Note: the PDK is modified. The flow below ran on ASAP7 with modified .lib files, in which the cells' delays, pin capacitances and power were randomly rescaled. The results are therefore not those of the original ASAP7. The other PDK files (.lef, .gds, wire RC) are unchanged.

==> src/rtl/switch_allocator.sv <==
// Switch allocator: per-output round-robin arbitration with wormhole locking.
// Grants, crossbar selects and output valids are combinational from the
// registered per-output state and the current requests. The sticky error
// flag is registered.
module switch_allocator #(
    parameter int unsigned N_PORTS = 5,
    parameter int unsigned PORT_W  = $clog2(N_PORTS)
) (
    input  logic                        clk,
    input  logic                        rst_n,
    input  logic [N_PORTS-1:0]          req_i,
    input  logic [N_PORTS*PORT_W-1:0]   out_port_i,
    input  logic [N_PORTS-1:0]          head_i,
    input  logic [N_PORTS-1:0]          tail_i,
    input  logic [N_PORTS-1:0]          out_ready_i,
    output logic [N_PORTS-1:0]          grant_o,
    output logic [N_PORTS-1:0]          out_valid_o,
    output logic [N_PORTS*PORT_W-1:0]   xbar_sel_o,
    output logic                        err_o
);

    localparam logic [PORT_W-1:0] LAST_PORT = PORT_W'(N_PORTS - 1);

    typedef enum logic {
        ST_FREE   = 1'b0,
        ST_LOCKED = 1'b1
    } state_e;

    state_e            state_q [N_PORTS];
    state_e            state_d [N_PORTS];
    logic [PORT_W-1:0] owner_q [N_PORTS];
    logic [PORT_W-1:0] owner_d [N_PORTS];
    logic [PORT_W-1:0] rr_q    [N_PORTS];
    logic [PORT_W-1:0] rr_d    [N_PORTS];
    logic              err_q;
    logic              err_d;

    logic [PORT_W-1:0] port_of [N_PORTS];

    // Unpack the per-input target port fields.
    always_comb begin
        for (int unsigned i = 0; i < N_PORTS; i++) begin
            port_of[i] = out_port_i[i*PORT_W +: PORT_W];
        end
    end

    // Per-output arbitration, grant generation and next-state computation.
    always_comb begin
        logic              found;
        logic [PORT_W-1:0] win;
        logic [PORT_W-1:0] idx;

        grant_o     = '0;
        out_valid_o = '0;
        xbar_sel_o  = '0;
        err_d       = err_q;
        found       = 1'b0;
        win         = '0;
        idx         = '0;
        for (int unsigned o = 0; o < N_PORTS; o++) begin
            state_d[o] = state_q[o];
            owner_d[o] = owner_q[o];
            rr_d[o]    = rr_q[o];
        end

        // A request naming a port that does not exist can never be served.
        for (int unsigned i = 0; i < N_PORTS; i++) begin
            if (req_i[i] && (port_of[i] > LAST_PORT)) begin
                err_d = 1'b1;
            end
        end

        for (int unsigned o = 0; o < N_PORTS; o++) begin
            found = 1'b0;
            win   = '0;

            if (state_q[o] == ST_LOCKED) begin
                // Only the owner may continue; a new head from it is illegal.
                if (req_i[owner_q[o]] && (port_of[owner_q[o]] == PORT_W'(o))) begin
                    if (head_i[owner_q[o]]) begin
                        err_d = 1'b1;
                    end else begin
                        found = 1'b1;
                        win   = owner_q[o];
                    end
                end
            end else begin
                // Body flits may not open a packet on an idle output.
                for (int unsigned i = 0; i < N_PORTS; i++) begin
                    if (req_i[i] && !head_i[i] && (port_of[i] == PORT_W'(o))) begin
                        err_d = 1'b1;
                    end
                end
                // Round-robin search starting at the pointer, wrapping.
                idx = rr_q[o];
                for (int unsigned k = 0; k < N_PORTS; k++) begin
                    if (!found && req_i[idx] && head_i[idx] && (port_of[idx] == PORT_W'(o))) begin
                        found = 1'b1;
                        win   = idx;
                    end
                    idx = (idx == LAST_PORT) ? '0 : idx + PORT_W'(1);
                end
            end

            if (found && out_ready_i[o]) begin
                grant_o[win]                      = 1'b1;
                out_valid_o[o]                    = 1'b1;
                xbar_sel_o[o*PORT_W +: PORT_W]    = win;
                if (state_q[o] == ST_FREE) begin
                    rr_d[o] = (win == LAST_PORT) ? '0 : win + PORT_W'(1);
                    if (!tail_i[win]) begin
                        state_d[o] = ST_LOCKED;
                        owner_d[o] = win;
                    end
                end else if (tail_i[win]) begin
                    state_d[o] = ST_FREE;
                end
            end
        end
    end

    // State, owner, pointer and sticky error registers.
    always_ff @(posedge clk or negedge rst_n) begin
        if (!rst_n) begin
            for (int unsigned o = 0; o < N_PORTS; o++) begin
                state_q[o] <= ST_FREE;
                owner_q[o] <= '0;
                rr_q[o]    <= '0;
            end
            err_q <= 1'b0;
        end else begin
            for (int unsigned o = 0; o < N_PORTS; o++) begin
                state_q[o] <= state_d[o];
                owner_q[o] <= owner_d[o];
                rr_q[o]    <= rr_d[o];
            end
            err_q <= err_d;
        end
    end

    assign err_o = err_q;

endmodule

==> config.mk <==
export PLATFORM = asap7
export DESIGN_NAME = switch_allocator
export DESIGN_NICKNAME = d
export VERILOG_FILES = /design/src/rtl/switch_allocator.sv
export SDC_FILE = /design/constraint.sdc
export NUM_CORES = 1
export LEC_CHECK = 0
export BUFFER_PORTS_ARGS = -buffer_cell BUFx4_ASAP7_75t_R
export CAP_MARGIN = 30
export CORE_MARGIN = 2.5
export CORE_UTILIZATION = 35
export CORNER = TC
export CTS_CLUSTER_SIZE = 40
export DETAILED_ROUTE_END_ITERATION = 6
export PLACE_DENSITY = 0.58
export RECOVER_POWER = 25
export SLEW_MARGIN = 20
export SYNTH_ARGS = -nofsm -noshare
export SYNTH_HDL_FRONTEND = slang
export SYNTH_SLANG_ARGS = --single-unit
export TC_NLDM_LIB_FILES = /design/modified/asap7sc7p5t_AO_RVT_TT_nldm_211120.lib /design/modified/asap7sc7p5t_INVBUF_RVT_TT_nldm_220122.lib /design/modified/asap7sc7p5t_OA_RVT_TT_nldm_211120.lib /design/modified/asap7sc7p5t_SIMPLE_RVT_TT_nldm_211120.lib /design/modified/asap7sc7p5t_SEQ_RVT_TT_nldm_220123.lib
==> constraint.sdc <==
# times in ps, capacitances in fF
create_clock -name clk -period 1050 [get_ports clk]
set_input_delay 315 -clock clk [delete_from_list [all_inputs] [get_ports clk]]
set_output_delay 315 -clock clk [all_outputs]
set_load 2 [all_outputs]
==> asap7_excerpts/config.mk <==
# Some lines of asap7/config.mk
# The design's config.mk overrides what is set with ?=.
export DONT_USE_CELLS          = *x1p*_ASAP7* *xp*_ASAP7*
export DONT_USE_CELLS          += SDF* ICG*
export MIN_ROUTING_LAYER       ?= M2
export MIN_CLK_ROUTING_LAYER   ?= M4
export MAX_ROUTING_LAYER       ?= M7
==> asap7_excerpts/tech.lef <==
# Some lines of asap7/lef/asap7_tech_1x_201209.lef
LAYER M2
  TYPE ROUTING ;
  DIRECTION HORIZONTAL ;
  WIDTH 0.018 ;
  PITCH 0.045 0.036 ;
END M2
LAYER M3
  TYPE ROUTING ;
  DIRECTION VERTICAL ;
  PITCH 0.036 ;
  WIDTH 0.018 ;
END M3
LAYER M4
  TYPE ROUTING ;
  DIRECTION HORIZONTAL ;
  PITCH 0.048 ;
  WIDTH 0.024 ;
END M4
LAYER M5
  TYPE ROUTING ;
  DIRECTION VERTICAL ;
  PITCH 0.048 ;
  WIDTH 0.024 ;
END M5
LAYER M6
  TYPE ROUTING ;
  DIRECTION HORIZONTAL ;
  PITCH 0.064 ;
  WIDTH 0.032 ;
END M6
LAYER M7
  TYPE ROUTING ;
  DIRECTION VERTICAL ;
  PITCH 0.064 ;
  WIDTH 0.032 ;
  TYPE ROUTING ;
  DIRECTION VERTICAL ;
END M7
# Some lines of asap7/lef/asap7sc7p5t_28_R_1x_220121a.lef
SITE asap7sc7p5t
  CLASS CORE ;
  SIZE 0.054 BY 0.270 ;
END asap7sc7p5t
==> asap7_excerpts/setRC.tcl <==
# Some lines of asap7/setRC.tcl
# kohm/um and fF/um, for estimates until the routed wires are extracted.
set_layer_rc -layer M2 -resistance 4.62311E-02 -capacitance 1.84542E-01
set_layer_rc -layer M3 -resistance 3.63251E-02 -capacitance 1.53955E-01
set_layer_rc -layer M4 -resistance 2.03083E-02 -capacitance 1.89434E-01
set_layer_rc -layer M5 -resistance 1.93005E-02 -capacitance 1.71593E-01
set_layer_rc -layer M6 -resistance 1.18619E-02 -capacitance 1.76146E-01
set_layer_rc -layer M7 -resistance 1.25311E-02 -capacitance 1.47030E-01
set_wire_rc -signal -resistance 3.23151E-02 -capacitance 1.73323E-01
set_wire_rc -clock -resistance 5.13971E-02 -capacitance 1.44549E-01
==> asap7_excerpts/modified/cells.lib <==
/* Modified .lib (not the original ASAP7 values) */
/* Excerpt of the modified library that the flow read. Cells: for some kinds of gate, the type with
   the most instances after synthesis (run 1). It also covers part of the worst setup path after
   synthesis (run 1). Some of that path's arcs have their delay table, with only the index points
   near the path's slews and loads. Of an arc's conditions, only those that set its delay on the
   path are kept. The other tables are samples, cut to their first index points. Units and nominal
   conditions, the same in each file, are given once. Other cells, attributes and tables are
   omitted. */
/* /design/modified/asap7sc7p5t_AO_RVT_TT_nldm_211120.lib (modified) */
library (asap7sc7p5t_AO_RVT_TT_nldm_211120) {
  delay_model : table_lookup;
  capacitive_load_unit (1,ff);
  leakage_power_unit : "1pW";
  time_unit : "1ps";
  voltage_unit : "1V";
  input_threshold_pct_fall : 50;
  input_threshold_pct_rise : 50;
  nom_voltage : 0.7;
  output_threshold_pct_fall : 50;
  output_threshold_pct_rise : 50;
  slew_lower_threshold_pct_fall : 10;
  slew_lower_threshold_pct_rise : 10;
  slew_upper_threshold_pct_fall : 90;
  slew_upper_threshold_pct_rise : 90;
  lu_table_template (delay_template_7x7_x1) {
    variable_1 : input_net_transition;
    variable_2 : total_output_net_capacitance;
  }
  cell (AO21x1_ASAP7_75t_R) {
    area : 0.08748;
    leakage_power () {
      value : 201.413;
    }
    pin (Y) {
      direction : output;
      function : "(A1 * A2) + (B)";
      max_capacitance : 46.08;
      timing () {
        related_pin : "B";
        timing_sense : positive_unate;
        timing_type : combinational;
        when : "(!A1 * A2)";
        cell_fall (delay_template_7x7_x1) {
          index_1 ("5, 10, 20");
          index_2 ("0.72, 1.44, 2.88");
          values ( \
            "21.2262, 24.3384, 29.7105", \
            "22.4996, 25.6121, 30.9809", \
            "25.1097, 28.2016, 33.5792" \
          );
        }
      }
    }
    pin (A1) {
      direction : input;
      capacitance : 0.617188;
    }
    pin (A2) {
      direction : input;
      capacitance : 0.632722;
    }
    pin (B) {
      direction : input;
      capacitance : 0.633518;
    }
  }
}
/* /design/modified/asap7sc7p5t_INVBUF_RVT_TT_nldm_220122.lib (modified) */
library (asap7sc7p5t_INVBUF_RVT_TT_nldm_211120) {
  lu_table_template (delay_template_7x7_x1) {
    variable_1 : input_net_transition;
    variable_2 : total_output_net_capacitance;
  }
  cell (BUFx2_ASAP7_75t_R) {
    area : 0.0729;
    leakage_power () {
      value : 261.938;
    }
    pin (Y) {
      direction : output;
      function : "A";
      max_capacitance : 92.16;
    }
    pin (A) {
      direction : input;
      capacitance : 0.539622;
    }
  }
  cell (BUFx3_ASAP7_75t_R) {
    area : 0.08748;
    pin (Y) {
      direction : output;
      function : "A";
      max_capacitance : 92.16;
      timing () {
        related_pin : "A";
        timing_sense : positive_unate;
        timing_type : combinational;
        cell_fall (delay_template_7x7_x1) {
          index_1 ("5, 10, 20");
          index_2 ("5.76, 11.52, 23.04");
          values ( \
            "23.7567, 30.7392, 44.063", \
            "25.5398, 32.546, 45.8783", \
            "29.3714, 36.1999, 49.5199" \
          );
        }
      }
    }
    pin (A) {
      direction : input;
      capacitance : 0.635886;
    }
  }
  cell (INVx1_ASAP7_75t_R) {
    area : 0.04374;
    leakage_power () {
      value : 108.968;
    }
    pin (Y) {
      direction : output;
      function : "!A";
      max_capacitance : 46.08;
      timing () {
        related_pin : "A";
        timing_sense : negative_unate;
        timing_type : combinational;
        cell_rise (delay_template_7x7_x1) {
          index_1 ("5, 10, 20");
          index_2 ("0.72, 1.44");
          values ( \
            "6.14736, 8.75871", \
            "7.74243, 10.3382", \
            "10.3179, 13.5891" \
          );
        }
      }
    }
    pin (A) {
      direction : input;
      capacitance : 0.830704;
    }
  }
}
/* /design/modified/asap7sc7p5t_OA_RVT_TT_nldm_211120.lib (modified) */
library (asap7sc7p5t_OA_RVT_TT_nldm_211120) {
  lu_table_template (delay_template_7x7_x1) {
    variable_1 : input_net_transition;
    variable_2 : total_output_net_capacitance;
  }
  cell (OA211x2_ASAP7_75t_R) {
    area : 0.11664;
    pin (Y) {
      direction : output;
      function : "(A1 * B * C) + (A2 * B * C)";
      max_capacitance : 92.16;
      timing () {
        related_pin : "B";
        timing_sense : positive_unate;
        timing_type : combinational;
        when : "(A1 * A2 * C)";
        cell_fall (delay_template_7x7_x1) {
          index_1 ("10, 20, 40");
          index_2 ("1.44, 2.88");
          values ( \
            "24.6797, 27.3883", \
            "26.891, 29.5865", \
            "31.9776, 34.6375" \
          );
        }
      }
    }
    pin (A1) {
      direction : input;
      capacitance : 0.619877;
    }
    pin (A2) {
      direction : input;
      capacitance : 0.656473;
    }
    pin (B) {
      direction : input;
      capacitance : 0.500141;
    }
    pin (C) {
      direction : input;
      capacitance : 0.513657;
    }
  }
  cell (OA21x2_ASAP7_75t_R) {
    area : 0.10206;
    leakage_power () {
      value : 227.612;
    }
    pin (Y) {
      direction : output;
      function : "(A1 * B) + (A2 * B)";
      max_capacitance : 92.16;
    }
    pin (A1) {
      direction : input;
      capacitance : 0.704449;
    }
    pin (A2) {
      direction : input;
      capacitance : 0.742812;
    }
    pin (B) {
      direction : input;
      capacitance : 0.727271;
    }
  }
}
/* /design/modified/asap7sc7p5t_SIMPLE_RVT_TT_nldm_211120.lib (modified) */
library (asap7sc7p5t_SIMPLE_RVT_TT_nldm_211120) {
  lu_table_template (delay_template_7x7_x1) {
    variable_1 : input_net_transition;
    variable_2 : total_output_net_capacitance;
  }
  power_lut_template (power_template_7x7_x1) {
    variable_1 : input_transition_time;
    variable_2 : total_output_net_capacitance;
  }
  cell (AND2x2_ASAP7_75t_R) {
    area : 0.08748;
    leakage_power () {
      value : 383.452;
    }
    pin (Y) {
      direction : output;
      function : "(A * B)";
      max_capacitance : 92.16;
      timing () {
        related_pin : "B";
        timing_sense : positive_unate;
        timing_type : combinational;
        cell_fall (delay_template_7x7_x1) {
          index_1 ("10, 20, 40, 80");
          index_2 ("1.44, 2.88, 5.76");
          values ( \
            "19.249, 22.1428, 27.0672", \
            "22.6664, 25.5414, 30.4794", \
            "28.6743, 31.6491, 36.5718", \
            "37.1364, 40.3055, 45.5124" \
          );
        }
      }
      internal_power () {
        related_pin : "B";
        rise_power (power_template_7x7_x1) {
          index_1 ("5, 10");
          index_2 ("1.44, 2.88, 5.76");
          values ( \
            "0.176848, 0.184854, 0.193052", \
            "0.173432, 0.181351, 0.189737" \
          );
        }
      }
    }
    pin (A) {
      direction : input;
      capacitance : 0.44466;
    }
    pin (B) {
      direction : input;
      capacitance : 0.484216;
    }
  }
  cell (MAJx2_ASAP7_75t_R) {
    area : 0.13122;
    leakage_power () {
      value : 318.558;
    }
    pin (Y) {
      direction : output;
      function : "(A * B) + (A * C) + (B * C)";
      max_capacitance : 92.16;
      timing () {
        related_pin : "A";
        timing_sense : positive_unate;
        timing_type : combinational;
        cell_rise (delay_template_7x7_x1) {
          index_1 ("5, 10");
          index_2 ("1.44, 2.88, 5.76");
          values ( \
            "19.1897, 22.5949, 28.3766", \
            "20.496, 23.8944, 29.6758" \
          );
        }
      }
    }
    pin (A) {
      direction : input;
      capacitance : 0.800808;
    }
    pin (B) {
      direction : input;
      capacitance : 1.51113;
    }
    pin (C) {
      direction : input;
      capacitance : 1.28507;
    }
  }
  cell (NAND2x1_ASAP7_75t_R) {
    area : 0.08748;
    leakage_power () {
      value : 114.044;
    }
    pin (Y) {
      direction : output;
      function : "(!A) + (!B)";
      max_capacitance : 46.08;
      timing () {
        related_pin : "A";
        timing_sense : negative_unate;
        timing_type : combinational;
        cell_rise (delay_template_7x7_x1) {
          index_1 ("5, 10, 20, 40");
          index_2 ("0.72, 1.44, 2.88, 5.76");
          values ( \
            "8.92431, 11.4735, 16.4456, 26.3027", \
            "10.3995, 13.0324, 17.9879, 27.8522", \
            "13.5456, 16.1289, 21.1458, 31.0095", \
            "18.3451, 21.7755, 27.6449, 37.6006" \
          );
        }
      }
      internal_power () {
        related_pin : "B";
        rise_power (power_template_7x7_x1) {
          index_1 ("5, 10");
          index_2 ("0.72, 1.44");
          values ( \
            "0.281148, 0.292332", \
            "0.270087, 0.27885" \
          );
        }
      }
    }
    pin (A) {
      direction : input;
      capacitance : 1.32685;
    }
    pin (B) {
      direction : input;
      capacitance : 1.32704;
    }
  }
  cell (NOR2x1_ASAP7_75t_R) {
    area : 0.08748;
    leakage_power () {
      value : 201.054;
    }
    pin (Y) {
      direction : output;
      function : "(!A * !B)";
      max_capacitance : 46.08;
      timing () {
        related_pin : "A";
        timing_sense : negative_unate;
        timing_type : combinational;
        cell_rise (delay_template_7x7_x1) {
          index_1 ("5, 10, 20");
          index_2 ("0.72, 1.44, 2.88");
          values ( \
            "7.59685, 9.89336, 14.4175", \
            "8.8276, 11.1422, 15.6899", \
            "10.7817, 13.3573, 17.9294" \
          );
        }
      }
    }
    pin (A) {
      direction : input;
      capacitance : 0.911238;
    }
    pin (B) {
      direction : input;
      capacitance : 0.925634;
    }
  }
  cell (OR3x1_ASAP7_75t_R) {
    area : 0.08748;
    leakage_power () {
      value : 212.391;
    }
    pin (Y) {
      direction : output;
      function : "(A) + (B) + (C)";
      max_capacitance : 46.08;
      timing () {
        related_pin : "C";
        timing_sense : positive_unate;
        timing_type : combinational;
        cell_fall (delay_template_7x7_x1) {
          index_1 ("20, 40");
          index_2 ("1.44, 2.88, 5.76, 11.52");
          values ( \
            "40.6625, 47.5955, 59.6418, 82.0299", \
            "45.0188, 51.9997, 64.0121, 86.4465" \
          );
        }
      }
    }
    pin (A) {
      direction : input;
      capacitance : 0.763047;
    }
    pin (B) {
      direction : input;
      capacitance : 0.71345;
    }
    pin (C) {
      direction : input;
      capacitance : 0.713819;
    }
  }
  cell (TIEHIx1_ASAP7_75t_R) {
    area : 0.04374;
    leakage_power () {
      value : 2.08686;
    }
    pin (H) {
      direction : output;
      function : "1";
    }
  }
  cell (XNOR2x2_ASAP7_75t_R) {
    area : 0.16038;
    leakage_power () {
      value : 501.458;
    }
    pin (Y) {
      direction : output;
      function : "(A * B) + (!A * !B)";
      max_capacitance : 92.16;
      timing () {
        related_pin : "A";
        timing_sense : positive_unate;
        timing_type : combinational;
        when : "B";
        cell_rise (delay_template_7x7_x1) {
          index_1 ("5, 10, 20");
          index_2 ("1.44, 2.88");
          values ( \
            "21.0035, 24.5481", \
            "22.1109, 25.655", \
            "24.2671, 27.7996" \
          );
        }
      }
    }
    pin (A) {
      direction : input;
      capacitance : 1.29363;
    }
    pin (B) {
      direction : input;
      capacitance : 1.25066;
    }
  }
}
/* /design/modified/asap7sc7p5t_SEQ_RVT_TT_nldm_220123.lib (modified) */
library (asap7sc7p5t_SEQ_RVT_TT_nldm_220123) {
  lu_table_template (delay_template_7x7) {
    variable_1 : input_net_transition;
    variable_2 : total_output_net_capacitance;
  }
  power_lut_template (passive_power_template_7x1) {
    variable_1 : input_transition_time;
  }
  cell (DFFASRHQNx1_ASAP7_75t_R) {
    area : 0.37908;
    leakage_power () {
      value : 479.001;
    }
    pin (QN) {
      direction : output;
      function : "IQN";
      max_capacitance : 46.08;
      timing () {
        related_pin : "CLK";
        timing_sense : non_unate;
        timing_type : rising_edge;
        cell_rise (delay_template_7x7) {
          index_1 ("5, 10, 20");
          index_2 ("0.72, 1.44, 2.88");
          values ( \
            "49.7474, 54.7784, 63.0516", \
            "51.4204, 56.4497, 64.7285", \
            "54.6751, 59.7213, 67.9911" \
          );
        }
      }
    }
    pin (CLK) {
      direction : input;
      capacitance : 0.472157;
      internal_power () {
        when : "(!D * !RESETN * !SETN * !QN)";
        rise_power (passive_power_template_7x1) {
          index_1 ("5, 10, 20");
          values ( \
            "0.250993, 0.248262, 0.243674" \
          );
        }
      }
    }
    pin (D) {
      direction : input;
      capacitance : 0.572913;
    }
    pin (RESETN) {
      direction : input;
      capacitance : 0.754586;
    }
    pin (SETN) {
      direction : input;
      capacitance : 1.10104;
    }
    ff (IQN,IQNN) {
      clear : "!SETN";
      clocked_on : "CLK";
      next_state : "!D";
      preset : "!RESETN";
    }
  }
}
The following results are with the modified .lib, not the original.
# Word level (Yosys, flattened, before mapping)
# Index checks and enable logic that the tools add are counted.
[totals]
in_bits = 37
reg_bits = 36
output_inout_bits = 26
[classes]
n_eq_ne = 69
n_addsub = 25
order_cmp = 75
bitwise = 44
n_reduce_logical = 166
mux = 420
[ops]
columns = ["op", "n"]
rows = [
  ["3-bit 2-to-1 mux", 130],
  ["3-bit binary-select mux with 3-bit select", 30],
  ["1-bit binary-select mux with 3-bit select", 65],
  ["1-bit 2-to-1 mux", 185],
  ["3-bit by 4-bit < comparator with 1-bit output, second input constant", 35],
  ["4-bit >= comparator, second input constant", 30],
  ["1-bit logical AND", 120],
  ["3-bit inverter with 4-bit output", 30],
  ["3-bit == test, second input constant", 36],
  ["3-bit by 1-bit adder with 3-bit output, second input constant", 25],
  ["3-bit by 2-bit == test with 1-bit output, second input constant", 22],
  ["3-bit by 1-bit == test with 1-bit output, second input constant", 11],
  ["3-bit logical NOT", 11],
  ["1-bit logical NOT", 25],
  ["5-bit 2-to-1 mux", 5],
  ["5-bit bitwise OR", 4],
  ["1-bit demux with 3-bit select", 5],
  ["3-bit by 1-bit >= comparator with 1-bit output, second input constant", 5],
  ["3-bit greater-than comparator, second input constant", 5],
  ["3-bit AND reduction", 5],
  ["1-bit inverter", 10],
  ["2-bit AND reduction", 5],
]

# Longest topological paths before layout
# Gate-level depths: netlist (run 1).
[logic_depth]
ltp_word = 45
mapped_depth = 16
ltp_nobuf = 13

# Worst setup path after synthesis (run 1)
# Ideal clock, no wire load.
[synth_path]
path_type = "input to output"
from = "input req_i[1]"
to = "output grant_o[2]"
stages = 15
slack_ps = 2.5
arrival_time_ps = 732.5
path_cell_list = "BUFx3 -> AND2x2 -> AO21x1 -> AO22x1 -> OR3x1 -> AND4x1 -> BUFx3 -> OR3x1 -> OR3x1 -> OA211x2 -> AO21x1 -> BUFx3 -> OR3x1 -> OA211x2 -> NAND2x1"
[synth_via]
elab_chain_cells = 43
word_cells_on_any_way = 284
classes_between = "order compare: 10; mux: 165; bitwise: 4; reduce/logical: 105"
[synth_lines]
columns = ["item", "line_no", "source"]
rows = [
  ["from (decl)", "11", "input logic [N_PORTS-1:0] req_i,"],
  ["1-bit binary-select mux with 3-bit select", "97", "if (!found && req_i[idx] && head_i[idx] && (port_of[idx] == PORT_W'(o))) begin"],
  ["1-bit 2-to-1 mux (implied by the code)", "97", ""],
  ["1-bit logical AND (2 in series)", "97", ""],
  ["1-bit 2-to-1 mux", "97", ""],
  ["1-bit 2-to-1 mux", "77", "if (state_q[o] == ST_LOCKED) begin"],
  ["1-bit logical NOT", "97", ""],
  ["1-bit logical AND (3 in series)", "97", ""],
  ["1-bit 2-to-1 mux", "97", ""],
  ["(+24 left out)", "n/a", ""],
  ["5-bit bitwise OR (no line)", "n/a", ""],
  ["5-bit 2-to-1 mux", "105", "if (found && out_ready_i[o]) begin"],
  ["5-bit bitwise OR (no line)", "n/a", ""],
  ["5-bit 2-to-1 mux", "105", ""],
  ["5-bit bitwise OR (no line)", "n/a", ""],
  ["5-bit 2-to-1 mux", "105", ""],
  ["5-bit bitwise OR (no line)", "n/a", ""],
  ["5-bit 2-to-1 mux *", "105", ""],
  ["to (decl)", "16", "output logic [N_PORTS-1:0] grant_o,"],
]
# Every way passes the cells marked *; elsewhere a longest branch is shown, timed or not. The select of a mux whose other input is x is not followed.

# Worst setup path after layout (run 1)
[layout_path]
from = "input out_port_i[2]"
to = "output grant_o[3]"
[layout_via]
elab_chain_cells = 44
word_cells_on_any_way = 339
classes_between = "order compare: 10; eq/ne: 24; mux: 195; bitwise: 4; reduce/logical: 106"
[layout_lines]
columns = ["item", "line_no", "source"]
rows = [
  ["from (decl)", "12", "input logic [N_PORTS*PORT_W-1:0] out_port_i,"],
  ["3-bit binary-select mux with 3-bit select", "97", ""],
  ["3-bit 2-to-1 mux (implied by the code) (2 in series)", "97", ""],
  ["3-bit logical NOT", "97", ""],
  ["1-bit logical AND", "97", ""],
  ["1-bit 2-to-1 mux", "97", ""],
  ["1-bit 2-to-1 mux", "77", ""],
  ["1-bit logical NOT", "97", ""],
  ["1-bit logical AND (3 in series)", "97", ""],
  ["(+25 left out)", "n/a", ""],
  ["5-bit bitwise OR (no line)", "n/a", ""],
  ["5-bit 2-to-1 mux", "105", ""],
  ["5-bit bitwise OR (no line)", "n/a", ""],
  ["5-bit 2-to-1 mux", "105", ""],
  ["5-bit bitwise OR (no line)", "n/a", ""],
  ["5-bit 2-to-1 mux", "105", ""],
  ["5-bit bitwise OR (no line)", "n/a", ""],
  ["5-bit 2-to-1 mux *", "105", ""],
]
# Marked as above.

# Cells and area after synthesis (run 1), for the excerpt's cell types
[synth_cell_usage]
columns = ["lib_cell", "n", "area_um2"]
rows = [
  ["NAND2x1", 136, 11.897],
  ["AND2x2", 122, 10.673],
  ["AO21x1", 115, 10.060],
  ["INVx1", 86, 3.762],
  ["OA21x2", 85, 8.675],
  ["OR3x1", 85, 7.436],
  ["BUFx2", 85, 6.196],
  ["NOR2x1", 71, 6.211],
  ["OA211x2", 67, 7.815],
  ["BUFx3", 37, 3.237],
  ["DFFASRHQNx1", 36, 13.647],
  ["XNOR2x2", 14, 2.245],
  ["MAJx2", 4, 0.525],
  ["TIEHIx1", 1, 0.044],
  ["other types (36)", 551, 68.351],
  ["total", 1495, 160.774],
]

# Cell delays on the worst setup path before layout (run 1)
# Ideal clock, no wire load.
[synth_launch]
path_type = "input to output"
input_arrival_ps = 315.0
[synth_path_arcs]
columns = ["lib_cell", "arc", "edge_in_out", "input_transition_ps", "output_load_fF", "cell_delay_ps"]
rows = [
  ["BUFx3", "A -> Y", "fall -> fall", 0.0, 7.05, 23.5],
  ["AND2x2", "B -> Y", "fall -> fall", 21.3, 0.63, 21.4],
  ["AO21x1", "B -> Y", "fall -> fall", 6.9, 0.43, 20.5],
  ["AO22x1", "B1 -> Y", "fall -> fall", 8.5, 0.71, 26.2],
  ["OR3x1", "B -> Y", "fall -> fall", 11.5, 0.49, 32.5],
  ["AND4x1", "C -> Y", "fall -> fall", 12.2, 0.64, 16.5],
  ["BUFx3", "A -> Y", "fall -> fall", 7.5, 7.89, 27.2],
  ["OR3x1", "C -> Y", "fall -> fall", 23.2, 3.94, 52.7],
  ["OR3x1", "B -> Y", "fall -> fall", 38.5, 0.50, 39.8],
  ["OA211x2", "C -> Y", "fall -> fall", 13.0, 1.61, 26.9],
  ["AO21x1", "B -> Y", "fall -> fall", 10.8, 1.35, 25.4],
  ["BUFx3", "A -> Y", "fall -> fall", 15.9, 7.15, 29.5],
  ["OR3x1", "B -> Y", "fall -> fall", 21.6, 0.49, 35.3],
  ["OA211x2", "B -> Y", "fall -> fall", 12.6, 1.28, 24.9],
  ["NAND2x1", "A -> Y", "fall -> rise", 10.1, 2.00, 15.0],
]
[synth_capture]
arrival_time_ps = 732.5
t_required_ps = 735.0
slack_ps = 2.5

The following results are with the modified .lib, not the original.
==> results.toml, run 1 <==
[run_status]
outcome = "finished, violations left"
violations = "setup timing"

[routing]
wl_per_cell_um = 3.137
drt-m2-wl_um = 2009
avgViaCountPerCell = 8.931
dr.first_iter.drc_count = 538
drc_errors = 0
detail-route-antenna-nets = 0
vias = 17580
m4_length_um = 927
drtPass1Iterations = 4
drt_wl_total_um = 6174
dr_wl_m3_um = 2973

[floorplan]
design.die.area_um2 = 698.7
coreArea_um2 = 450.3
num_rows = 78
initial_core_util = 0.3570
die_w_um = 26.43
io-pin-count = 63
die_h_um = 26.43

[timing]
whs_ps = 65.50
post-route-period-util = 1.012
fmax_mhz = 941.5
period_needed_ps = 1062
slew_headroom = 0.2900
worst_pin_slew_ps = 227.2
setup_viol = 4
finClkSkew_ps = 3.311
maxSlewViolCount = 0
hold_violations = 0
rsz0062_at_grt = "yes"
layout_setup_ws_ps = -12.08

[power_and_ir_drop]
power_density_nw_per_um2 = 6684
leakage_nw = 367.8
finalPower_w = 0.001346
peakVddDrop_mv = 2.102

[synth]
synth_warnings = 1
ys_async_sr_fraction = 1.000
syn-cell-area_um2 = 160.8
synth_cell_types = 50
synth.area.top_cells = "DFFASRHQNx1, NAND2x1, AND2x2"
ys_ff_latch = 36
netlist.area_leader.share = 0.08488
synth_cells = 1495
ys_seq_area_frac = 0.08488
synth.avg_cell_area_um2 = 0.1075
yosys.area.top_type = "DFFASRHQNx1"
synth_ff_type = "DFFASRHQNx1"

[place]
gp_congestion = 0.6526
place_ws_ps = -38.94
port_buffers = 62
hpwl_um = 4788

[setup_path]
crit_arrival_ps = 747
crit_start = "out_port_i[2]"
ff2ff_setup_slack_ps = 349
worst_setup_path_end_kind = "output port"
regToRegStartpoint = "rr_q[12]"
worstPathRequired_ps = 735
ff2ff_path_depth = 15
worstSetupPathType = "in -> out"
r2r_end = "owner_q[13]"
crit_end = "grant_o[3]"
start_kind = "primary input"
critPathMaxFanout = 6

[finish]
seqCellArea_um2 = 13.65
area_delta_synth_final_pct = 25.27
layout_common_cells = "BUFx3, NAND2x1, AND2x2"
multi_input_area_um2 = 133.3
final_core_util = 0.4472
layout_commonest_cell = "BUFx3"
nNetsFinal = 1848
fill_cells = 2409
n_antenna_cell = 0
layout-drive-gt1-share = 0.4669

[global_routing]
grt_max_degree = 37
overflow = 0
grt_pass1_vias = 14950
grt_use_total = 0.1002
grt_pass1_wl_um = 8827

[worst_hold_path]
min_path_type = "reg -> reg"

[cts]
numCtsBuffers = 5
clk_pin_slew_ps = 16
hold_buffers = 0
root_buffer = "BUFx8"
htree_levels = 2
cts_tree = "done"
insertion_delay_ps = 57
clock-sinks = 36
clock_path_buffers = 2

[run]
cap_violations = 0
[routing by layer]
metal  global-route usage  part of all wire  up-vias
M1                      -                 -     6211
M2                 0.2188              0.33     9516
M3                 0.2056              0.48     1673
M4                0.03290              0.15      173
M5                0.02794             0.042        4
M6                      0           0.00049        0
M7                      0                 0        -
[metrics by stage]
| stage | cells | setup TNS [ps] | area [µm²] |
|---|---|---|---|
| floorplan | 1530 | 0 | 162.3 |
| global placement | 1920 | -156.5 | 190.9 |
| detailed placement | 1920 | -165.1 | 190.9 |
| CTS | 1959 | -5.587 | 199.3 |
| global route | 1968 | -48.79 | 201.4 |
| finish | 1968 | -22.16 | 201.4 |
[where the power goes]
part | switching, W | internal [W] | leakage, nW
logic | 0.000601 | 0.000597 | 355
clock network | 0.0000184 | 0.0000212 | 2.92
registers | 0.0000484 | 0.0000604 | 10.2
total | 0.000667 | 0.000678 | 368
[worst min path at each step]
stage / slack (ps) / end / from / cells past startpoint
final: 66 / owner_q[14] / owner_q[14] / 1
after global routing: 66 / owner_q[14] / owner_q[14] / 1
after CTS: 65 / owner_q[14] / owner_q[14] / 1
after detailed placement: 65 / owner_q[14] / owner_q[14] / 1
after global placement: 64 / owner_q[14] / owner_q[14] / 1
after floorplan: 59 / owner_q[14] / owner_q[14] / 1
[sequential cells by signal (all words and copies together), names as in the netlist]
| register | cells |
|---|---|
| err_o | 1 |
| owner_q | 15 |
| state_q | 5 |
| rr_q | 15 |
[cells in the mapped netlist, drive strengths merged (40+ instances only)]
cell type / number
BUF: 140
OA21: 85
AND4: 40
OR3: 85
OR2: 41
AND3: 106
INV: 87
NOR2: 71
AO21: 116
AND2: 125
OA211: 67
NAND2: 138
[cell families (layout without fill, tap and decap cells)]
group	count (synthesis)	count (layout)	share of synthesized area
buf+inv	227	509	0.09694
flops	36	36	0.08488
simple gates	694	694	0.4017
xor+xnor	16	16	0.01596
other cells	1	36	0.0002721
compound gates	517	517	0.3969
fa+ha+maj	4	4	0.003265
[timing repair]
item | CTS | global route
gates resized for setup | 127 | 25
gates cloned | 1 | 0
setup endpoints to repair | 7 | 5
pin swaps | 86 | 45
setup buffers | 30 | 9
[critical path, cell delays in order]
cell	delay, ps
BUFx6f	17
OR2x2	34
BUFx3	24
OA21x2	17
AO22x2	27
OR4x1	58
BUFx6f	28
OA211x2	23
AO221x1	34
OA31x2	19
OR2x2	33
AO32x1	41
OR3x1	45
BUFx4f	26
[final cells by class]
class	instances	area share
multi-input combinational	1231	0.6616
timing repair buffer	414	0.2146
sequential	36	0.06776
tap	156	0.02259
inverter	87	0.01983
tie	36	0.007818
clock buffer	7	0.005502
clock inverter	1	0.0002896
Note: power is estimated with default switching activity, not from simulation.
==> run 2, diff against run 1 <==
ABC_CLOCK_PERIOD_IN_PS = 1050   (was not set)
CAP_MARGIN = not set   (was 30)
CORE_ASPECT_RATIO = 1.1   (was not set)
The following results are with the modified .lib, not the original.
==> run 2 against run 1 <==
Hold slack gained 1.8 ps. Count of clock-buffer cells in the layout down 1. Clock skew down 0.48 ps. Flip-flop and latch count did not move. Utilization increased by 0.42 points. Die area hardly changed. The run still ends with setup timing unresolved.
==> results.toml, run 2 (synthesized netlist as in run 1, its figures left out) <==
[run_status]
outcome = "finished, violations left"
violations = "setup timing"

[setup_path]
crit_start = "req_i[4]"
crit_arrival_ps = 742
regToRegStartpoint = "rr_q[12]"
critPathMaxFanout = 7
crit_end = "grant_o[2]"
r2r_end = "owner_q[13]"
worstSetupPathType = "in -> out"
start_kind = "primary input"
ff2ff_path_depth = 15
ff2ff_setup_slack_ps = 349
worst_setup_path_end_kind = "output port"
worstPathRequired_ps = 735

[power_and_ir_drop]
peakVddDrop_mv = 1.907
power_density_nw_per_um2 = 6602
finalPower_w = 0.001344
leakage_nw = 375.9

[timing]
hold_violations = 0
whs_ps = 67.28
totalNegativeSetupSlack_ps = -21.70
finClkSkew_ps = 2.829
post-route-period-util = 1.007
fmax_mhz = 945.8
slew_headroom = 0.2873
layout_setup_ws_ps = -7.276
worst_pin_slew_ps = 228.1
maxSlewViolCount = 0
rsz0062_at_grt = "yes"
period_needed_ps = 1057
setup_viol = 4

[cts]
root_buffer = "BUFx8"
numCtsBuffers = 5
clk_pin_slew_ps = 17
clock_path_buffers = 2
cts_tree = "done"
hold_buffers = 0
insertion_delay_ps = 55
clock-sinks = 36
htree_levels = 2

[routing]
drt-m2-wl_um = 2061
dr_wl_m3_um = 3035
drc_errors = 0
avgViaCountPerCell = 8.833
drt_wl_total_um = 6171
vias = 17670
dr.first_iter.drc_count = 533
drtPass1Iterations = 4
wl_per_cell_um = 3.086
m4_length_um = 874
detail-route-antenna-nets = 0

[floorplan]
die_h_um = 27.48
design.die.area_um2 = 698.9
coreArea_um2 = 450.7
num_rows = 82
io-pin-count = 63
die_w_um = 25.44
initial_core_util = 0.3567

[global_routing]
grt_pass1_vias = 14910
grt_pass1_wl_um = 8846
grt_use_total = 0.1002
grt_max_degree = 37
overflow = 0

[finish]
n_antenna_cell = 0
layout-drive-gt1-share = 0.4722
layout_commonest_cell = "BUFx3"
layout.cells.non_filler = 2000
nNetsFinal = 1873
top_regs = "owner_q: 15 flops, rr_q: 15 flops, state_q: 5 flops"
area_delta_synth_final_pct = 26.57
layout_common_cells = "BUFx3, NAND2x1, AND2x2"

[place]
place_ws_ps = -29.77
port_buffers = 62
dp.cells = 1938
gp_congestion = 0.6626
hpwl_um = 4832

[run]
cap_violations = 0

[worst_hold_path]
min_path_type = "reg -> reg"
hold_start = "owner_q[14]"
run 2: layout make-up:
cell class | instances | area, µm²
multi-input combinational | 1231 | 133.0
tap | 164 | 4.782
tie | 36 | 1.575
clock buffer | 6 | 0.9477
sequential | 36 | 13.65
timing repair buffer | 439 | 45.50
clock inverter | 1 | 0.05832
fill | 2374 | 247.2
inverter | 87 | 3.951
run 2: metrics by stage:
step                instance area, µm²    util
floorplan                        162.3       -
global route                     203.5  0.4515
global placement                 191.5  0.4248
CTS                              199.9  0.4435
detailed placement               191.5  0.4248
finish                           203.5  0.4515
run 2: power breakdown:
group	leakage, nW	switching (W)	internal, W
clock	2.53	0.0000165	0.0000185
sequential	10.2	0.0000569	0.0000605
combinational	363	0.000593	0.000598
run 2: worst min path at each step:
stage	end	slack, ps	cells past startpoint
2_1_floorplan	owner_q[14]	59	1
3_3_place_gp	owner_q[14]	65	1
3_5_place_dp	owner_q[14]	66	1
4_1_cts	owner_q[14]	65	1
5_1_grt	owner_q[14]	68	1
6_report	owner_q[14]	67	1
run 2: what timing repair did:
item,in CTS,in global routing
endpoints found under the hold margin,0,0
pin swaps,72,71
setup buffers,36,19
cloned,0,1
resized for setup,115,36
endpoints found under the setup margin,6,5
run 2: metal layers:
metal  global-route usage  up-vias
M7                      0        -
M6                      0        0
M5                0.02313        2
M4                0.02817      164
M3                 0.2062     1642
M2                 0.2255     9597
M1                      -     6260
run 2: critical path, cell delays in order:
cell and delay (ps):
BUFx6f 17, BUFx6f 25, AND3x1 27, AO221x1 30
OAI22x1 11, OR5x2 77, BUFx3 29, OR3x1 32
OA211x2 25, AO31x2 30, OR4x1 54, OA211x2 30
NAND2x1 12, BUFx6f 20
